<file path="config.mk">
export PLATFORM = ihp-sg13g2
export DESIGN_NAME = can_decoder
export DESIGN_NICKNAME = d
export VERILOG_FILES = /design/src/rtl/can_pkg.sv /design/src/rtl/can_decoder_destuffer.sv /design/src/rtl/can_decoder.sv
export SDC_FILE = /design/constraint.sdc
export NUM_CORES = 1
export LEC_CHECK = 0
export ABC_AREA = 1
export BUFFER_PORTS_ARGS = -buffer_cell sg13g2_buf_2
export CELL_PAD_IN_SITES_DETAIL_PLACEMENT = 0
export CELL_PAD_IN_SITES_GLOBAL_PLACEMENT = 2
export CORE_ASPECT_RATIO = 1.5
export CORE_MARGIN = 20
export CORE_UTILIZATION = 33
export DETAILED_ROUTE_END_ITERATION = 8
export PLACE_DENSITY_LB_ADDON = 0.1
export SLEW_MARGIN = 0
export SYNTH_ARGS = -nofsm -noshare
export SYNTH_HDL_FRONTEND = slang
export SYNTH_HIERARCHICAL = 1
export SYNTH_SLANG_ARGS = --single-unit
</file>
<file path="constraint.sdc">
create_clock -name clock -period 1.63 [get_ports clock]
set_input_delay 0 -clock clock [delete_from_list [all_inputs] [get_ports clock]]
set_output_delay 0 -clock clock [all_outputs]
set_load 0.05 [all_outputs]
</file>
<file path="src/rtl/can_pkg.sv">
// rtl/can_pkg.sv - shared CAN decoder types, field widths and frame constants
package can_pkg;

  typedef enum logic [4:0] {
    IDLE, ID_A, RTR_SRR, IDE, ID_B, RTR, R1, R0, DLC, DATA,
    CRC, CRC_DELIM, ACK_SLOT, ACK_DELIM, EOF, INTERMISSION, ERROR
  } state_e;

  localparam int ID_A_W           = 11;
  localparam int ID_B_W           = 18;
  localparam int DLC_W            = 4;
  localparam int DATA_W           = 64;
  localparam int CRC_W            = 15;
  localparam int STUFF_LIMIT      = 5;
  localparam int EOF_LEN          = 7;
  localparam int INTERMISSION_LEN = 3;
  localparam int MAX_DATA_BYTES   = 8;

  typedef struct packed {
    logic              sof;
    logic [ID_A_W-1:0] id_a;
    logic              rtr_srr_temp;
    logic              ide;
    logic              rtr;
    logic              srr;
    logic              r1;
    logic              r0;
    logic [ID_B_W-1:0] id_b;
    logic [DLC_W-1:0]  dlc;
    logic [DATA_W-1:0] data;
    logic [CRC_W-1:0]  crc;
    logic              crc_delim;
    logic              ack_slot;
    logic              ack_delim;
  } fields_t;

  // Number of data bits carried by the frame; remote frames carry none and
  // DLC codes above 8 still mean 8 bytes.
  function automatic logic [6:0] data_bits(input logic rtr, input logic [DLC_W-1:0] dlc);
    if (rtr) begin
      return 7'd0;
    end else if (dlc > 4'(MAX_DATA_BYTES)) begin
      return 7'(MAX_DATA_BYTES * 8);
    end else begin
      return {dlc, 3'b000};
    end
  endfunction

endpackage

</file>
<file path="src/rtl/can_decoder_destuffer.sv">
// rtl/can_decoder_destuffer.sv - sample strobe edge detect and CAN bit destuffing
module can_bit_destuffer
  import can_pkg::*;
(
  input  logic clock,
  input  logic reset,
  input  logic rx_bit_i,
  input  logic sample_point_i,
  input  logic sof_arm_i,
  input  logic destuff_en_i,
  output logic bit_stb_o,
  output logic stuff_bit_o,
  output logic stuff_err_o
);

  logic       sp_q;
  logic       last_q, last_d;
  logic [2:0] run_q, run_d;
  logic       at_limit;

  assign bit_stb_o   = sample_point_i & ~sp_q;
  assign at_limit    = (run_q == 3'(STUFF_LIMIT));
  assign stuff_bit_o = bit_stb_o & destuff_en_i & at_limit & (rx_bit_i != last_q);
  assign stuff_err_o = bit_stb_o & destuff_en_i & at_limit & (rx_bit_i == last_q);

  // Track the current run of equal bits; a stuff bit starts a fresh run of one.
  always_comb begin
    last_d = last_q;
    run_d  = run_q;
    if (bit_stb_o) begin
      if (sof_arm_i && !rx_bit_i) begin
        last_d = 1'b0;
        run_d  = 3'd1;
      end else if (destuff_en_i) begin
        if (at_limit || (rx_bit_i != last_q)) begin
          last_d = rx_bit_i;
          run_d  = 3'd1;
        end else begin
          run_d = run_q + 3'd1;
        end
      end
    end
  end

  // Strobe history and run state registers.
  always_ff @(posedge clock or negedge reset) begin
    if (!reset) begin
      sp_q   <= 1'b0;
      last_q <= 1'b1;
      run_q  <= 3'd0;
    end else begin
      sp_q   <= sample_point_i;
      last_q <= last_d;
      run_q  <= run_d;
    end
  end

endmodule

</file>
<file path="src/rtl/can_decoder.sv">
// rtl/can_decoder.sv - CAN frame field decoder driven by bit sample strobes
module can_decoder
  import can_pkg::*;
(
  input  logic                clock,
  input  logic                reset,
  input  logic                rx_bit,
  input  logic                sample_point,
  output logic                field_start_of_frame,
  output logic [ID_A_W-1:0]   field_id_a,
  output logic                field_ide,
  output logic                field_rtr,
  output logic                field_srr,
  output logic                field_reserved1,
  output logic                field_reserved0,
  output logic [ID_B_W-1:0]   field_id_b,
  output logic [DLC_W-1:0]    field_dlc,
  output logic [DATA_W-1:0]   field_data,
  output logic [CRC_W-1:0]    field_crc,
  output logic                field_crc_delimiter,
  output logic                field_ack_slot,
  output logic                field_ack_delimiter,
  output logic                rtr_srr_temp
);

  state_e     state_q, state_d;
  logic [6:0] cnt_q, cnt_d, cnt_inc, nbits;
  fields_t    f_q, f_d;
  logic       bit_stb, stuff_bit, stuff_err, sof_arm, destuff_en;

  assign sof_arm    = state_q inside {IDLE, INTERMISSION};
  assign destuff_en = state_q inside {ID_A, RTR_SRR, IDE, ID_B, RTR, R1, R0, DLC, DATA, CRC};
  assign cnt_inc    = cnt_q + 7'd1;
  assign nbits      = data_bits(f_q.rtr, f_q.dlc);

  can_bit_destuffer u_destuffer (
    .clock          (clock),
    .reset          (reset),
    .rx_bit_i       (rx_bit),
    .sample_point_i (sample_point),
    .sof_arm_i      (sof_arm),
    .destuff_en_i   (destuff_en),
    .bit_stb_o      (bit_stb),
    .stuff_bit_o    (stuff_bit),
    .stuff_err_o    (stuff_err)
  );

  // Frame walker: one data bit per strobe, stuff bits skipped, fields shifted MSB first.
  always_comb begin
    state_d = state_q;
    cnt_d   = cnt_q;
    f_d     = f_q;
    if (bit_stb) begin
      if (stuff_err) begin
        state_d = ERROR;
        cnt_d   = '0;
      end else if (!stuff_bit) begin
        unique case (state_q)
          IDLE, INTERMISSION: begin
            if (!rx_bit) begin
              f_d     = '0;
              state_d = ID_A;
              cnt_d   = '0;
            end else if (state_q == INTERMISSION) begin
              if (cnt_q == 7'(INTERMISSION_LEN - 1)) begin
                state_d = IDLE;
                cnt_d   = '0;
              end else cnt_d = cnt_inc;
            end
          end
          ID_A: begin
            f_d.id_a = {f_q.id_a[ID_A_W-2:0], rx_bit};
            if (cnt_q == 7'(ID_A_W - 1)) begin
              state_d = RTR_SRR;
              cnt_d   = '0;
            end else cnt_d = cnt_inc;
          end
          RTR_SRR: begin
            f_d.rtr_srr_temp = rx_bit;
            state_d = IDE;
          end
          IDE: begin
            f_d.ide = rx_bit;
            if (!rx_bit) begin
              f_d.rtr = f_q.rtr_srr_temp;
              f_d.srr = 1'b0;
              state_d = R0;
            end else begin
              f_d.srr = f_q.rtr_srr_temp;
              state_d = ID_B;
            end
          end
          ID_B: begin
            f_d.id_b = {f_q.id_b[ID_B_W-2:0], rx_bit};
            if (cnt_q == 7'(ID_B_W - 1)) begin
              state_d = RTR;
              cnt_d   = '0;
            end else cnt_d = cnt_inc;
          end
          RTR: begin
            f_d.rtr = rx_bit;
            state_d = R1;
          end
          R1: begin
            f_d.r1  = rx_bit;
            state_d = R0;
          end
          R0: begin
            f_d.r0  = rx_bit;
            state_d = DLC;
          end
          DLC: begin
            f_d.dlc = {f_q.dlc[DLC_W-2:0], rx_bit};
            if (cnt_q == 7'(DLC_W - 1)) begin
              cnt_d   = '0;
              state_d = (data_bits(f_q.rtr, f_d.dlc) == 7'd0) ? CRC : DATA;
            end else cnt_d = cnt_inc;
          end
          DATA: begin
            f_d.data = {f_q.data[DATA_W-2:0], rx_bit};
            if (cnt_q == nbits - 7'd1) begin
              state_d = CRC;
              cnt_d   = '0;
            end else cnt_d = cnt_inc;
          end
          CRC: begin
            f_d.crc = {f_q.crc[CRC_W-2:0], rx_bit};
            if (cnt_q == 7'(CRC_W - 1)) begin
              state_d = CRC_DELIM;
              cnt_d   = '0;
            end else cnt_d = cnt_inc;
          end
          CRC_DELIM: begin
            f_d.crc_delim = rx_bit;
            state_d = rx_bit ? ACK_SLOT : ERROR;
          end
          ACK_SLOT: begin
            f_d.ack_slot = rx_bit;
            state_d = ACK_DELIM;
          end
          ACK_DELIM: begin
            f_d.ack_delim = rx_bit;
            state_d = rx_bit ? EOF : ERROR;
          end
          EOF: begin
            if (!rx_bit) begin
              state_d = ERROR;
              cnt_d   = '0;
            end else if (cnt_q == 7'(EOF_LEN - 1)) begin
              state_d = INTERMISSION;
              cnt_d   = '0;
            end else cnt_d = cnt_inc;
          end
          ERROR: begin
            if (!rx_bit) begin
              cnt_d = '0;
            end else if (cnt_q == 7'(EOF_LEN - 1)) begin
              state_d = IDLE;
              cnt_d   = '0;
            end else cnt_d = cnt_inc;
          end
          default: begin
            state_d = IDLE;
            cnt_d   = '0;
          end
        endcase
      end
    end
  end

  // State, bit counter and field registers.
  always_ff @(posedge clock or negedge reset) begin
    if (!reset) begin
      state_q <= IDLE;
      cnt_q   <= '0;
      f_q     <= '0;
    end else begin
      state_q <= state_d;
      cnt_q   <= cnt_d;
      f_q     <= f_d;
    end
  end

  assign field_start_of_frame = f_q.sof;
  assign field_id_a           = f_q.id_a;
  assign field_ide            = f_q.ide;
  assign field_rtr            = f_q.rtr;
  assign field_srr            = f_q.srr;
  assign field_reserved1      = f_q.r1;
  assign field_reserved0      = f_q.r0;
  assign field_id_b           = f_q.id_b;
  assign field_dlc            = f_q.dlc;
  assign field_data           = f_q.data;
  assign field_crc            = f_q.crc;
  assign field_crc_delimiter  = f_q.crc_delim;
  assign field_ack_slot       = f_q.ack_slot;
  assign field_ack_delimiter  = f_q.ack_delim;
  assign rtr_srr_temp         = f_q.rtr_srr_temp;

endmodule

</file>
# Word level (Yosys, flattened, before mapping)
# Cells that the tools add are included.
# Widths: inputs -> output; s select.
# word_totals
regBits	138
in_bits	4
output_inout_bits	122
wordCells	178
# op_classes
n_addsub	3
n_lt_le_gt_ge	2
n_eq_ne	40
muxes	64
bitwise_logic	8
reduce_logical	42
# op_table
cell	count
$mux 7	21
$pmux 64 s2	1
$mux 121	1
$mux 5	16
$pmux 5 s16	1
$reduce_and 5->1	12
$pmux 7 s8	1
$eq 5x4->1 const B	8
$pmux 18 s2	1
$pmux 15 s2	1
$reduce_bool 2->1	15
$pmux 11 s2	1
$eq 5x3->1 const B	4
$pmux 1 s2	8
$ne 3x2->1 const B	5
$eq 7x2->1 const B	2
$eq 7x4->1 const B	2
$ne 4x4->1 const B	3
$reduce_and 12->1	1
$eq 5x2->1 const B	2
$reduce_bool 10->1	1
$mux 3	3
$gt 4x4->1 const B	2
$pmux 4 s2	1
31 further kinds	46

# Depth between registers and ports, before layout
# Gate-level depths: netlist (run 1).
# logic_depth
word_depth	14
mapped_depth	18
depth_no_buf	15

# By module
# Netlist (run 1), hierarchy kept.
# by_module_without_submodules
module	instances	cells_per_inst	area_each_um2	seq_area_each_um2
can_decoder	1	766	11877.0	6515.5
can_bit_destuffer	1	43	578.8	244.9

# Worst setup path before layout (run 1)
# Ideal clock, no wire load.
# synth_path
path_kind	reg2reg
startpoint	register state_q[0]
endpoint	register cnt_q[0]
setup_ns	0.129
t_arrival_ns	1.621
required_ns	1.501
setup_slack_ns	-0.120
path_stages_with_launch	17
path_buffers	2
period_less_slack_ns	1.750
path_cell_list	dfrbpq_1 -> buf_16 -> inv_8 -> nor2_2 -> nand3_1 -> nor2_1 -> inv_1 -> nand4_1 -> nand3_1 -> nor2_1 -> buf_4 -> inv_2 -> a21oi_2 -> nand2_2 -> nor2_1 -> nand3_1 -> o21ai_1
# synth_via
elab_chain_len	7
word_cells_on_any_way	32
cone_classes	eq/ne (19); mux (3); bitwise (4); reduce/logical (6)
# synth_rtl
element	line	text
start: declaration	can_decoder.sv:26	state_e state_q, state_d;
start signal: assignment	can_decoder.sv:178	state_q <= state_d;
$eq 5x1->1 (tied with other cells)	can_decoder.sv:32	assign destuff_en = state_q inside {ID_A, RTR_SRR, IDE, ID_B, RTR, R1, R0, DLC, DATA, CRC};
$reduce_bool 10->1 (*)	can_decoder.sv:32	
via destuff_en	can_decoder.sv:29	logic bit_stb, stuff_bit, stuff_err, sof_arm, destuff_en;
$and 1x1->1 (*) (3 in series)	can_decoder_destuffer.sv:24	assign stuff_err_o = bit_stb_o & destuff_en_i & at_limit & (rx_bit_i == last_q);
via stuff_err	can_decoder.sv:29	
$ne 4x4->1 (no source line) or $ne 2x1->1 (tied branches)	n/a	
$reduce_and 4->1 (no source line)	n/a	
end signal: assignment	can_decoder.sv:179	cnt_q <= cnt_d;
end: declaration	can_decoder.sv:27	logic [6:0] cnt_q, cnt_d, cnt_inc, nbits;
# The timed path passes the listed nets; every way through them passes the cells marked *. The select of a mux whose other input is x is not followed.
# A chain may end at the register's enable or synchronous reset.

# Worst setup path after layout (run 1)
# layout_path
startpoint	register state_q[0]
endpoint	register f_q (netlist bit field_crc[11])
# layout_via
elab_chain_len	7
word_cells_on_any_way	24
cone_classes	eq/ne (12); mux (1); bitwise (6); reduce/logical (5)
# layout_rtl
element	line	text
$eq 5x1->1 (tied with other cells)	can_decoder.sv:32	
$reduce_bool 10->1 (*)	can_decoder.sv:32	
via destuff_en	can_decoder.sv:29	
$and 1x1->1 (*) (3 in series)	can_decoder_destuffer.sv:24	
via stuff_err	can_decoder.sv:29	
$not 1->1 (no source line) (*)	n/a	
$reduce_and 5->1 (no source line) (*)	n/a	
end signal: assignment	can_decoder.sv:176	f_q <= '0;
end signal: assignment	can_decoder.sv:180	f_q <= f_d;
end: declaration	can_decoder.sv:28	fields_t f_q, f_d;
# The timed path passes the listed nets; every way through them passes the cells marked *.

==> results of run 1 <==
-- repair_timing --
item | CTS | global route
resized for setup | 46 | 80
endpoints found under the setup margin | 136 | 137
pin swaps | 18 | 36
hold endpoints to repair | 8 | 0
hold buffers | 3 | 0
setup buffers | 30 | 51
-- state kept, by name, indices dropped and copies added, names as in the netlist, 3 cells and up --
name / cells
cnt_q: 7
u_destuffer/run_q: 3
field_dlc: 4
state_q: 5
field_id_a: 11
field_id_b: 18
field_crc: 15
field_data: 64
-- metrics by stage --
step	setup TNS, ps	instance area [sq um]	util	instances
2_1_floorplan	-898	12500	-	809
3_3_place_gp	-11990	14200	0.382	1037
3_5_place_dp	-21560	14200	0.382	1037
4_1_cts	-10830	16200	0.437	1129
5_1_grt	-34270	16900	0.455	1143
6_report	-14030	16900	0.455	1143
-- worst max-delay path: stages (launching register included) --
cell and delay [ps]:
sg13g2_dfrbpq_2 240, sg13g2_inv_8 40, sg13g2_nor2_2 90, sg13g2_nand3_1 140, sg13g2_nor2_2 100, sg13g2_inv_2 40
sg13g2_nand4_1 60, sg13g2_nand3_1 150, sg13g2_nor2_2 120, sg13g2_nor3_2 60, sg13g2_nand2_2 60, sg13g2_inv_4 40
sg13g2_buf_8 70, sg13g2_buf_1 60, sg13g2_o21ai_1 80, sg13g2_buf_4 200, sg13g2_nand2_2 60, sg13g2_o21ai_1 40
-- layout make-up --
class | instances | area, sq um
Fill cell | 2270 | 20200
Sequential cell | 138 | 6770
Multi-Input combinational cell | 477 | 4340
Timing Repair Buffer | 305 | 3270
Clock buffer | 49 | 1500
Inverter | 163 | 960
Clock inverter | 10 | 54.4
Tie cell | 1 | 7.26
-- layer usage --
| layer | GRT usage | vias up |
|---|---|---|
| Metal5 | 0 | - |
| Metal4 | 0.00193 | 0 |
| Metal3 | 0.0973 | 84 |
| Metal2 | 0.193 | 2744 |
| Metal1 | - | 3309 |
-- cell families (layout without fill, tap and decap cells) --
family          count (synthesis)  in the layout
xor+xnor                        6              6
compound gates                158            158
buf+inv                       193            527
simple gates                  313            313
other cells                     1              1
flops                         138            138
-- power by group through the flow --
stage	sequential, mW	combinational, mW	clock [mW]
2_1_floorplan	5.12	1.40	0
6_report	5.00	2.63	4.14
3_5_place_dp	5.04	2.14	0
5_1_grt	5.02	2.88	4.38
3_3_place_gp	5.03	2.15	0
4_1_cts	5.01	2.34	4.21
-- worst paths after layout --
check / from / end / depth (start not counted)
setup / recovery: state_q[0]$_DFFE_PN0P_ / field_crc[11]$_DFFE_PN0P_ / 17
hold / removal: rx_bit / field_reserved0$_DFFE_PN0P_ / 4
setup reg to reg: state_q[0]$_DFFE_PN0P_ / field_crc[11]$_DFFE_PN0P_ / 17
hold reg to reg: field_id_b[17]$_DFFE_PN0P_ / field_id_b[17]$_DFFE_PN0P_ / 2
max in group asynchronous: reset / field_data[8]$_DFFE_PN0P_ / 4
min in group asynchronous: reset / state_q[2]$_DFFE_PN0P_ / 2
-- placed cells by master (no fill, tap or decap) --
master | Yosys | layout
sg13g2_a21o_1 | 2 | 2
sg13g2_a21oi_1 | 18 | 13
sg13g2_a21oi_2 | 2 | 7
sg13g2_a22oi_1 | 2 | 2
sg13g2_buf_1 | 2 | 112
sg13g2_buf_16 | 2 | 23
sg13g2_buf_2 | 1 | 147
sg13g2_buf_4 | 5 | 10
sg13g2_buf_8 | 20 | 59
sg13g2_dfrbpq_1 | 138 | 133
sg13g2_dfrbpq_2 | 0 | 5
sg13g2_dlygate4sd3_1 | 0 | 3
sg13g2_inv_1 | 152 | 155
sg13g2_inv_2 | 5 | 9
sg13g2_inv_4 | 5 | 8
sg13g2_inv_8 | 1 | 1
sg13g2_nand2_1 | 172 | 134
sg13g2_nand2_2 | 24 | 62
sg13g2_nand2b_1 | 4 | 4
sg13g2_nand3_1 | 36 | 36
sg13g2_nand3b_1 | 1 | 1
sg13g2_nand4_1 | 7 | 7
sg13g2_nor2_1 | 38 | 30
sg13g2_nor2_2 | 8 | 16
sg13g2_nor2b_1 | 9 | 8
sg13g2_nor2b_2 | 0 | 1
sg13g2_nor3_1 | 10 | 5
sg13g2_nor3_2 | 2 | 7
sg13g2_nor4_1 | 2 | 1
sg13g2_nor4_2 | 0 | 1
sg13g2_o21ai_1 | 134 | 134
sg13g2_tielo | 1 | 1
sg13g2_xnor2_1 | 4 | 4
sg13g2_xor2_1 | 2 | 2
==> reports/results.txt, run 1 <==
The final number of max-transition violations is 0, and the switching share of power is 0.242. Clock-pin slew was measured on the worst setup and hold paths at 30 ps. The internal cell power is 8.92 mW, and the clock insertion delay at the later pin of the skew report is 370 ps. The number of CTS-inserted buffers is 49.

Once detailed placement completed, the half-perimeter wirelength came to 22700 microns. After synthesis, the largest family of logic cells by area is simple AND/OR/NAND/NOR gates. The mux contribution to synthesized area came out at 0. The fraction of the cycle the final worst path needs came out at 1.09. Hold timing on the final database bottoms out at a slack of 38.6 ps. Worst relative slew slack: 0.902. The core region area was 37100 sq um. In this run the static leakage power is 1370 nW. For the diode insertion count for antenna repair, the log shows 0. For the pin with the worst max-slew slack, the measured transition is 245 ps. The logs give 0 for the reported max-cap violation count and 12500 sq um for the post-synthesis cell area. The largest fanout of any net on the critical path was 7; the area share of and/or/nand/nor cells after synthesis was 0.205.

The via count of the first global-routing pass is 6268. The run gives 813 as the synthesized net count. The number of max-fanout violations in the final report is 1, and the routability congestion estimate from global placement is 0.482. Fraction of power consumed by the clock network: 0.352.

Number of vias per cell after detailed routing: 5.37. STA classifies the critical path startpoint as a register. Setup repair after global routing could not meet its margin everywhere. The final reports fail on fanout limit, setup timing.

Across the VDD grid, the largest voltage drop is 16.2 mV. The power density of the placed cells works out to 696 nW/um^2. After detailed routing, the average wire length per cell comes to 25.4 microns.

The run gives 130 as the final number of setup-violating endpoints. The total global-route track usage is 0.0704, and the total die area is 55200 sq um. The area fraction in compound gates after synthesis was 0.117. The layout cell share with drive strength beyond 1 came out at 0.311.

The count of endpoints failing hold in the final timing report is 0. The count of TritonRoute iterations in the first routing pass is 4. After detailed routing, the Metal3 layer carries 11400 microns of wire. Synthesis produced a netlist whose cell count is 809. The path category of the worst min-delay check is primary input to register. Total DRC errors in the routed layout: 0. The setup check on the worst reg-to-reg path leaves a slack of -150 ps. The initial core utilization was 0.336. The tools report the portion of total power attributed to combinational logic as 0.223. The number of vias in the routed layout was 6137. Signal routing reaches up to Metal4. OpenSTA, run right after detailed placement, puts the worst setup slack at -222 ps. The analysis attributes to net switching a power of 2.85 mW. STA classifies the critical path endpoint as a register. The clock drives 138 sinks. After the first detailed-routing iteration, the DRC count stood at 280. The tools report the root buffer cell as sg13g2_buf_8. After synthesis, the cell types taking the most area are sg13g2_dfrbpq_1 54%, sg13g2_nand2_1 10%, sg13g2_o21ai_1 9.8%, sg13g2_inv_1 6.6%, sg13g2_buf_8 3.8%. The minimum setup slack in the final design is -151 ps, and the fraction of synthesized cell area in xor and xnor cells is 0.00699.

The tools report the warning count from the yosys run as 4. Library cell with the largest summed area after synthesis: sg13g2_dfrbpq_1. Detailed routing placed a total of 634 microns of wire on Metal4. The count of buffers inserted at the top-level ports was 124; the number of top-level pins was 126. The tools report the remaining number of nets flagged by the antenna check after routing as 0. In this run, synthesis produced a sequential element count of 138. The area share of the largest cell type after synthesis came out at 0.543. The average size of a mapped cell was 15.4 sq um; the sequential power share was 0.425. Tap insertion was completed with 0 tapcells. Relative to the synthesized area, the layout overhead comes to 35.7%.

In this run the horizontal extent of the chip is 199 microns. TritonCTS built the clock tree. In the post-synthesis netlist, the cell with the most instances is sg13g2_nand2_1. The run gives 30 as the number of distinct library cells after synthesis. Dominant synthesized flop cell: sg13g2_dfrbpq_1. For the finished layout, the period the worst path requires is 1780 ps. The die boundary height works out to 278 microns. After synthesis, the most frequently instantiated cells are 172 x sg13g2_nand2_1, 152 x sg13g2_inv_1, 138 x sg13g2_dfrbpq_1. The run gives 11.8 mW as the total chip power.

The number of antenna violations at the first check in global routing came out at 0. The flow ran to the end, but the final reports show violations. The detailed router put a total of 17000 microns of wire on Metal2. The global-route wire length before repair is 44300 microns. STA puts the critical path data arrival time at 2010 ps. The tools report the sequential share of the synthesized area as 0.543. The total overflow left after global routing is 0.

For the worst setup path, the data required time is 1860 ps. The floorplan has 62 rows. The kind of critical path was register to register. In this run the number of H-tree levels came out at 5. The pin count of the biggest net entering global routing is 17. The final layout contains 1139 nets. The routed design has 29100 microns of wire. The run gives 3 as the maximum count of clock buffers along a single path.

Static timing analysis puts the maximum clock frequency at 561 MHz. The worst clock skew was 6.90 ps.
No activity file was read; power rests on OpenSTA's default activity.
==> run 2: changes to the inputs <==
- CORE_UTILIZATION: 33 -> 34
- CTS_BUF_LIST: unset -> sg13g2_buf_2
==> run 2 against run 1 <==
Compared with the run above:
- the flow still finishes with violations (fanout limit, setup timing)
- wire length grew 1.5%
- worst setup slack gained 23 ps
- combinational power grew 2%
- critical path type unchanged
- critical endpoint is now field_data[27]$_DFFE_PN0P_
- largest cell class unchanged
- highest routed layer unchanged
==> reports/results.txt, run 2 (synthesis gave the netlist of run 1 again) <==
The kind of critical path was register to register (unchanged). Startpoint class of the critical path: a register (unchanged). Worst-case hold slack: 228 ps (was 38.6 ps). The tools report the count of endpoints failing hold in the final timing report as 0 (unchanged). The instance count along the most critical hold path came out at 5 (was 4). The setup slack of the most critical reg-to-reg path is -130 ps (was -150 ps). The clock insertion delay at the later pin of the skew report was 450 ps (was 370 ps). The number of CTS-inserted buffers was 49 (unchanged). The tools report the reg-to-reg startpoint as state_q[0]$_DFFE_PN0P_ (unchanged). Highest-count cells in the layout ignoring fill and taps: 190 x sg13g2_buf_2, 155 x sg13g2_inv_1, 134 x sg13g2_o21ai_1 (was 155 x sg13g2_inv_1, 147 x sg13g2_buf_2, 134 x sg13g2_nand2_1, 134 x sg13g2_o21ai_1, 133 x sg13g2_dfrbpq_1).

The largest fanout of any net on the critical path is 8 (was 7), and the flip-flop count of the largest register, all copies and words added is 64 (unchanged). The average wire per cell in the routed design is 25.7 microns (was 25.4 microns), and the number of vias in the routed layout is 6180 (was 6137). The path category of the worst min-delay check is primary input to register (unchanged). The worst relative slew slack came out at 0.896 (was 0.902). The most common cell after layout, fill and taps aside is sg13g2_buf_2 (was sg13g2_inv_1). The largest vdd supply drop was 18.6 mV (was 16.2 mV); the minimum clock period after layout was 1760 ps (was 1780 ps). The die boundary height was 274 microns (was 278 microns); the via count of the first global-routing pass was 6452 (was 6268).

The pin count of the biggest net entering global routing is 17 (unchanged). For the Metal4 routed wirelength, the log shows 577 microns (was 634 microns). Reported max-cap violation count: 0 (unchanged). The tap cell instance count is 0 (unchanged). The run gives 0.346 (was 0.336) as the initial core utilization.

The area added between synthesis and finish is 29.5% (was 35.7%), and the fmax is 569 MHz (was 561 MHz). The worst clock skew was 34.5 ps (was 6.90 ps); the minimum setup slack in the final design was -128 ps (was -151 ps). The routability congestion estimate from global placement came out at 0.517 (was 0.482). Total congestion overflow after global routing: 0 (unchanged).

The number of vias per cell after detailed routing is 5.39 (was 5.37), and the count of TritonRoute iterations in the first routing pass is 4 (unchanged). The terminating pin of the worst hold path is u_destuffer/last_q$_DFFE_PN1P_ (was field_reserved0$_DFFE_PN0P_). The flow ran to the end, but the final reports show violations. The static leakage power was 1320 nW (was 1370 nW); the number of sinks handled by clock tree synthesis was 138 (unchanged). The fraction of the cycle the final worst path needs is 1.08 (was 1.09).

For the area of placed instances, the log shows 14400 sq um (was 14200 sq um). TritonCTS built the clock tree. The root buffer cell was sg13g2_buf_2 (was sg13g2_buf_8). The depth of the CTS H-tree is 5 (unchanged), and the transition time of the tightest slew-check pin is 261 ps (was 245 ps). The final number of setup-violating endpoints came out at 121 (was 130). Setup repair after global routing could not meet its margin everywhere.

The post-layout instance area was 16100 sq um (was 16900 sq um); the count of fill cells added during filler insertion was 2283 (was 2270). The power density of the placed cells is 567 nW/um^2 (was 696 nW/um^2), and the layout net count is 1143 (was 1139). The global-route wire length before repair is 45500 microns (was 44300 microns). The launch instance of the worst min-delay path is rx_bit (unchanged).

Number of DRC markers after the initial detailed-route iteration: 291 (was 280). The number of max-fanout violations in the final report was 1 (unchanged); the maximum count of clock buffers along a single path was 3 (unchanged). The number of top-level pins is 126 (unchanged). Width of the die: 196 microns (was 199 microns).

The run gives 17100 microns (was 17000 microns) as the Metal2 wire length. The HPWL after detailed placement is 22400 microns (was 22700 microns). The count of buffers inserted at the top-level ports came out at 124 (unchanged). The clock edge transition at the registers on the reported setup and hold paths is 80 ps (was 30 ps).

Kind of capture point of the worst setup path: a register (unchanged). The tools report the setup TNS after final layout as -8480 ps (was -14030 ps). The cell count of the worst reg-to-reg path was 17 (unchanged); the number of antenna violations at the first check in global routing was 0 (unchanged). The logs give 0 (unchanged) for the diode insertion count for antenna repair and 0 (unchanged) for the final number of max-transition violations. The run gives 0 (unchanged) as the total DRC errors in the routed layout. Violated checks: fanout limit, setup timing (unchanged). The total length of routed wires was 29500 microns (was 29100 microns); the total die area was 53900 sq um (was 55200 sq um). The core region area came out at 36000 sq um (was 37100 sq um). The total global-route track usage was 0.0728 (was 0.0704); the layout cell share with drive strength beyond 1 was 0.320 (was 0.311). The run gives 61 (was 62) as the number of cell rows.

The critical path data required time was 1920 ps (was 1860 ps); the critical path data arrival time was 2050 ps (was 2010 ps). The logs give 11900 microns (was 11400 microns) for the wire length on Metal3 and 0 (unchanged) for the remaining number of nets flagged by the antenna check after routing. The capture instance of the worst register-to-register path was field_data[27]$_DFFE_PN0P_ (was field_crc[11]$_DFFE_PN0P_).
[run 2: cell count changes in the layout (fill, tap and decap cells not counted), sizes merged]
cell         before  now
buf             351  354
dlygate4sd3       3    4
[run 2: per-layer routing]
layer / GRT usage / part of all wire
Metal5: 0 / 0
Metal2: 0.195 / 0.58
Metal4: 0.000488 / 0.020
Metal3: 0.106 / 0.40
[run 2: stage by stage]
step / utilization / total power, mW / setup WS, ps / cells
floorplan: - / 6.52 / -17.3 / 809
global placement: 0.400 / 7.29 / -120 / 1043
detailed placement: 0.400 / 7.29 / -145 / 1043
CTS: 0.439 / 9.01 / -92.5 / 1135
global route: 0.449 / 9.60 / -291 / 1147
finish: 0.449 / 9.15 / -128 / 1147
[run 2: critical path, cell delays in order, from the launching register on]
cell,delay [ps]
sg13g2_dfrbpq_2,250
sg13g2_inv_8,30
sg13g2_nor2_2,100
sg13g2_nand3_1,140
sg13g2_nor2_2,90
sg13g2_inv_2,40
sg13g2_nand4_1,60
sg13g2_nand3_1,150
sg13g2_nor2_2,120
sg13g2_nor3_2,60
sg13g2_nand2_2,80
sg13g2_inv_4,50
sg13g2_o21ai_1,60
sg13g2_buf_8,130
sg13g2_buf_8,90
sg13g2_buf_2,80
sg13g2_nand2_1,50
sg13g2_o21ai_1,50
[run 2: report_power, final]
group / total [mW] / switching (mW) / internal (mW)
registers: 4.99 / 0.149 / 4.84
clock network: 1.49 / 0.883 / 0.610
logic: 2.67 / 1.49 / 1.18
[run 2: repair_timing]
item,CTS,global route
setup endpoints to repair,130,133
pin swaps,20,14
resized for setup,95,42
hold endpoints to repair,9,1
hold buffers,3,1
setup buffers,33,18
[run 2: worst max-delay path by stage]
stage | cells after the start | startpoint | end | slack [ps]
after floorplan | 18 | state_q[0]$_DFFE_PN0P_ | field_data[0]$_DFFE_PN0P_ | -20
after global placement | 14 | state_q[3]$_DFFE_PN0P_ | field_rtr$_DFFE_PN0P_ | -120
after detailed placement | 16 | state_q[1]$_DFFE_PN0P_ | field_data[35]$_DFFE_PN0P_ | -140
after CTS | 15 | state_q[4]$_DFFE_PN0P_ | field_id_b[4]$_DFFE_PN0P_ | -90
after global routing | 17 | state_q[0]$_DFFE_PN0P_ | field_data[27]$_DFFE_PN0P_ | -290
final | 17 | state_q[0]$_DFFE_PN0P_ | field_data[27]$_DFFE_PN0P_ | -130
[run 2: layout make-up]
class                           instances  area [sq um]  area share
Clock inverter                         10          54.4     0.00337
Timing Repair Buffer                  309          3540       0.219
Multi-Input combinational cell        477          4360       0.270
Tie cell                                1          7.26    0.000450
Clock buffer                           49           445      0.0275
Sequential cell                       138          6770       0.420
Inverter                              163           960      0.0595
==> run 3: changes to the inputs <==
- MAX_ROUTING_LAYER: unset -> Metal4
==> run 3 against run 2 <==
Compared with the run above:
- the run still ends with fanout limit, setup timing unresolved
- fmax is 0.62% higher
- clock-buffer cell count stayed put
- via count is 1.2% lower
- utilization is 0.061 points higher
- non-clock buffer count is 1 lower
- wire length hardly changed
- critical path type unchanged
- largest power group unchanged
==> reports/results.txt, run 3 (synthesis gave the netlist of run 1 again) <==
The clock edge transition at the registers on the reported setup and hold paths was 80 ps (about the same); the diode insertion count for antenna repair was 0 (unchanged). The tools report the HPWL after detailed placement as 22400 microns (unchanged). For the total instance count after detailed placement, the log shows 1043 (unchanged). The flow ran to the end, but the final reports show violations.

The global-route wire length before repair was 45600 microns (was 45500 microns); the power density of the placed cells was 566 nW/um^2 (was 567 nW/um^2). The run gives 29500 microns (about the same) as the total length of routed wires. The routability congestion estimate from global placement is 0.639 (was 0.517). Highest-count cells in the layout ignoring fill and taps: 188 x sg13g2_buf_2, 155 x sg13g2_inv_1, 134 x sg13g2_o21ai_1 (was 190 x sg13g2_buf_2, 155 x sg13g2_inv_1, 134 x sg13g2_o21ai_1). The worst relative slew slack is 0.894 (was 0.896).

The root buffer cell was sg13g2_buf_2 (unchanged). The count of TritonRoute iterations in the first routing pass is 4 (unchanged), and the area added between synthesis and finish is 29.7% (was 29.5%). The count of fill cells added during filler insertion was 2283 (unchanged).

The largest vdd supply drop is 18.6 mV (about the same). The tools report the startpoint class of the critical path as a register (unchanged). The tools report the reported max-cap violation count as 0 (unchanged). Violated checks: fanout limit, setup timing (unchanged). Depth of the CTS H-tree: 5 (unchanged). The critical path data required time is 1920 ps (about the same).

The tools report the total die area as 53900 sq um (unchanged). The run gives 0 (unchanged) as the total congestion overflow after global routing. The count of endpoints failing hold in the final timing report was 0 (unchanged).

The tools report the Metal4 routed wirelength as 454 microns (was 577 microns). Fmax: 572 MHz (was 569 MHz). Average wire per cell in the routed design: 25.7 microns (about the same). The number of vias per cell after detailed routing was 5.33 (was 5.39).

Width of the die: 196 microns (unchanged). The most common cell after layout, fill and taps aside was sg13g2_buf_2 (unchanged). The tools report the layout net count as 1142 (was 1143). The logs give 31.7 ps (was 34.5 ps) for the worst clock skew and 0.346 (unchanged) for the initial core utilization. The tools report the static leakage power as 1310 nW (was 1320 nW). TritonCTS built the clock tree.

Path category of the worst min-delay check: primary input to register (unchanged). The logs give 138 (unchanged) for the number of sinks handled by clock tree synthesis and -117 ps (was -128 ps) for the minimum setup slack in the final design. The logs give 0 (unchanged) for the tap cell instance count and 0 (unchanged) for the total DRC errors in the routed layout. The flip-flop count of the largest register, all copies and words added was 64 (unchanged); the count of buffers inserted at the top-level ports was 124 (unchanged). The total global-route track usage came out at 0.101 (was 0.0728).

The transition time of the tightest slew-check pin is 266 ps (was 261 ps), and the number of CTS-inserted buffers is 49 (unchanged). The number of vias in the routed layout came out at 6105 (was 6180). The post-layout instance count excluding filler cells was 1146 (was 1147). The minimum clock period after layout came out at 1750 ps (was 1760 ps). Kind of capture point of the worst setup path: a register (unchanged). Core region area: 36000 sq um (unchanged). The tools report the number of DRC markers after the initial detailed-route iteration as 311 (was 291).

The pin count of the biggest net entering global routing was 17 (unchanged); the largest fanout of any net on the critical path was 8 (unchanged). The number of cell rows was 61 (unchanged); the fraction of the cycle the final worst path needs was 1.07 (was 1.08). The run gives 1 (unchanged) as the number of max-fanout violations in the final report. The run gives 3 (unchanged) as the maximum count of clock buffers along a single path. The Metal2 wire length is 17200 microns (was 17100 microns), and the setup TNS after final layout is -7680 ps (was -8480 ps). The die boundary height is 274 microns (unchanged).

The critical path data arrival time is 2040 ps (was 2050 ps), and the layout cell share with drive strength beyond 1 is 0.320 (about the same). The number of top-level pins was 126 (unchanged). The run gives 0 (unchanged) as the remaining number of nets flagged by the antenna check after routing. The number of antenna violations at the first check in global routing is 0 (unchanged), and the final number of setup-violating endpoints is 119 (was 121). The tools report the via count of the first global-routing pass as 6498 (was 6452). Final number of max-transition violations: 0 (unchanged).

The kind of critical path is register to register (unchanged). The clock insertion delay at the later pin of the skew report was 450 ps (about the same). Setup repair after global routing could not meet its margin everywhere.

The wire length on Metal3 came out at 11800 microns (was 11900 microns).
## run 3: cell count changes in the layout (fill, tap and decap cells not counted), sizes merged
| cell | previous run | this run |
|---|---|---|
| buf | 354 | 353 |
## run 3: report_power, final
group / switching, mW / total (mW) / internal, mW
logic: 1.49 / 2.67 / 1.18
registers: 0.146 / 4.99 / 4.84
clock network: 0.875 / 1.49 / 0.610
## run 3: critical path, cell delays in order (launching register included)
cell and delay [ps]:
sg13g2_dfrbpq_2 250, sg13g2_inv_8 30, sg13g2_nor2_2 90, sg13g2_nand3_1 140, sg13g2_nor2_2 90, sg13g2_inv_2 40
sg13g2_nand4_1 60, sg13g2_nand3_1 140, sg13g2_nor2_2 110, sg13g2_nor3_2 60, sg13g2_nand2_2 80, sg13g2_inv_4 50
sg13g2_o21ai_1 60, sg13g2_buf_8 140, sg13g2_buf_8 90, sg13g2_buf_2 80, sg13g2_nand2_1 50, sg13g2_o21ai_1 50
## run 3: through the flow
| stage | instance area, sq um | power [mW] | hold slack [ps] | worst slack, ps | utilization |
|---|---|---|---|---|---|
| floorplan | 12500 | 6.52 | 32.2 | -17.3 | - |
| global placement | 14400 | 7.29 | 103 | -120 | 0.400 |
| detailed placement | 14400 | 7.29 | 105 | -145 | 0.400 |
| CTS | 15800 | 9.01 | 3.84 | -92.5 | 0.439 |
| global route | 16200 | 9.60 | 173 | -291 | 0.449 |
| finish | 16200 | 9.14 | 228 | -117 | 0.449 |
## run 3: worst paths after layout
check,startpoint,slack (ps),endpoint,cells past startpoint
min,rx_bit,230,u_destuffer/last_q$_DFFE_PN1P_,5
max reg2reg,state_q[0]$_DFFE_PN0P_,-120,field_data[27]$_DFFE_PN0P_,17
max,state_q[0]$_DFFE_PN0P_,-120,field_data[27]$_DFFE_PN0P_,17
max in group asynchronous,reset,800,field_data[15]$_DFFE_PN0P_,5
min in group asynchronous,reset,310,state_q[4]$_DFFE_PN0P_,3
min reg2reg,field_data[63]$_DFFE_PN0P_,290,field_data[63]$_DFFE_PN0P_,2
## run 3: final cells by class
type | instances | area, sq um | share of cell area
tie cells | 1 | 7.26 | 0.000449
flip-flops and latches | 138 | 6770 | 0.419
clock inverters | 10 | 54.4 | 0.00337
inverters | 163 | 960 | 0.0594
repair buffers | 308 | 3560 | 0.220
multi-input cells | 477 | 4360 | 0.270
clock buffers | 49 | 445 | 0.0275
## run 3: repair_timing
action | in CTS | in global routing
hold buffers | 3 | 1
resized for setup | 95 | 44
setup buffers | 33 | 17
cloned | 0 | 0
setup endpoints to repair | 130 | 133
hold endpoints to repair | 9 | 1
pin swaps | 20 | 15
## run 3: per-layer routing
metal | share of wire | vias to the layer above | track usage
Metal5 | 0 | - | -
Metal4 | 0.015 | 0 | 0.000488
Metal1 | - | 3288 | -
Metal2 | 0.58 | 2730 | 0.195
Metal3 | 0.40 | 87 | 0.106
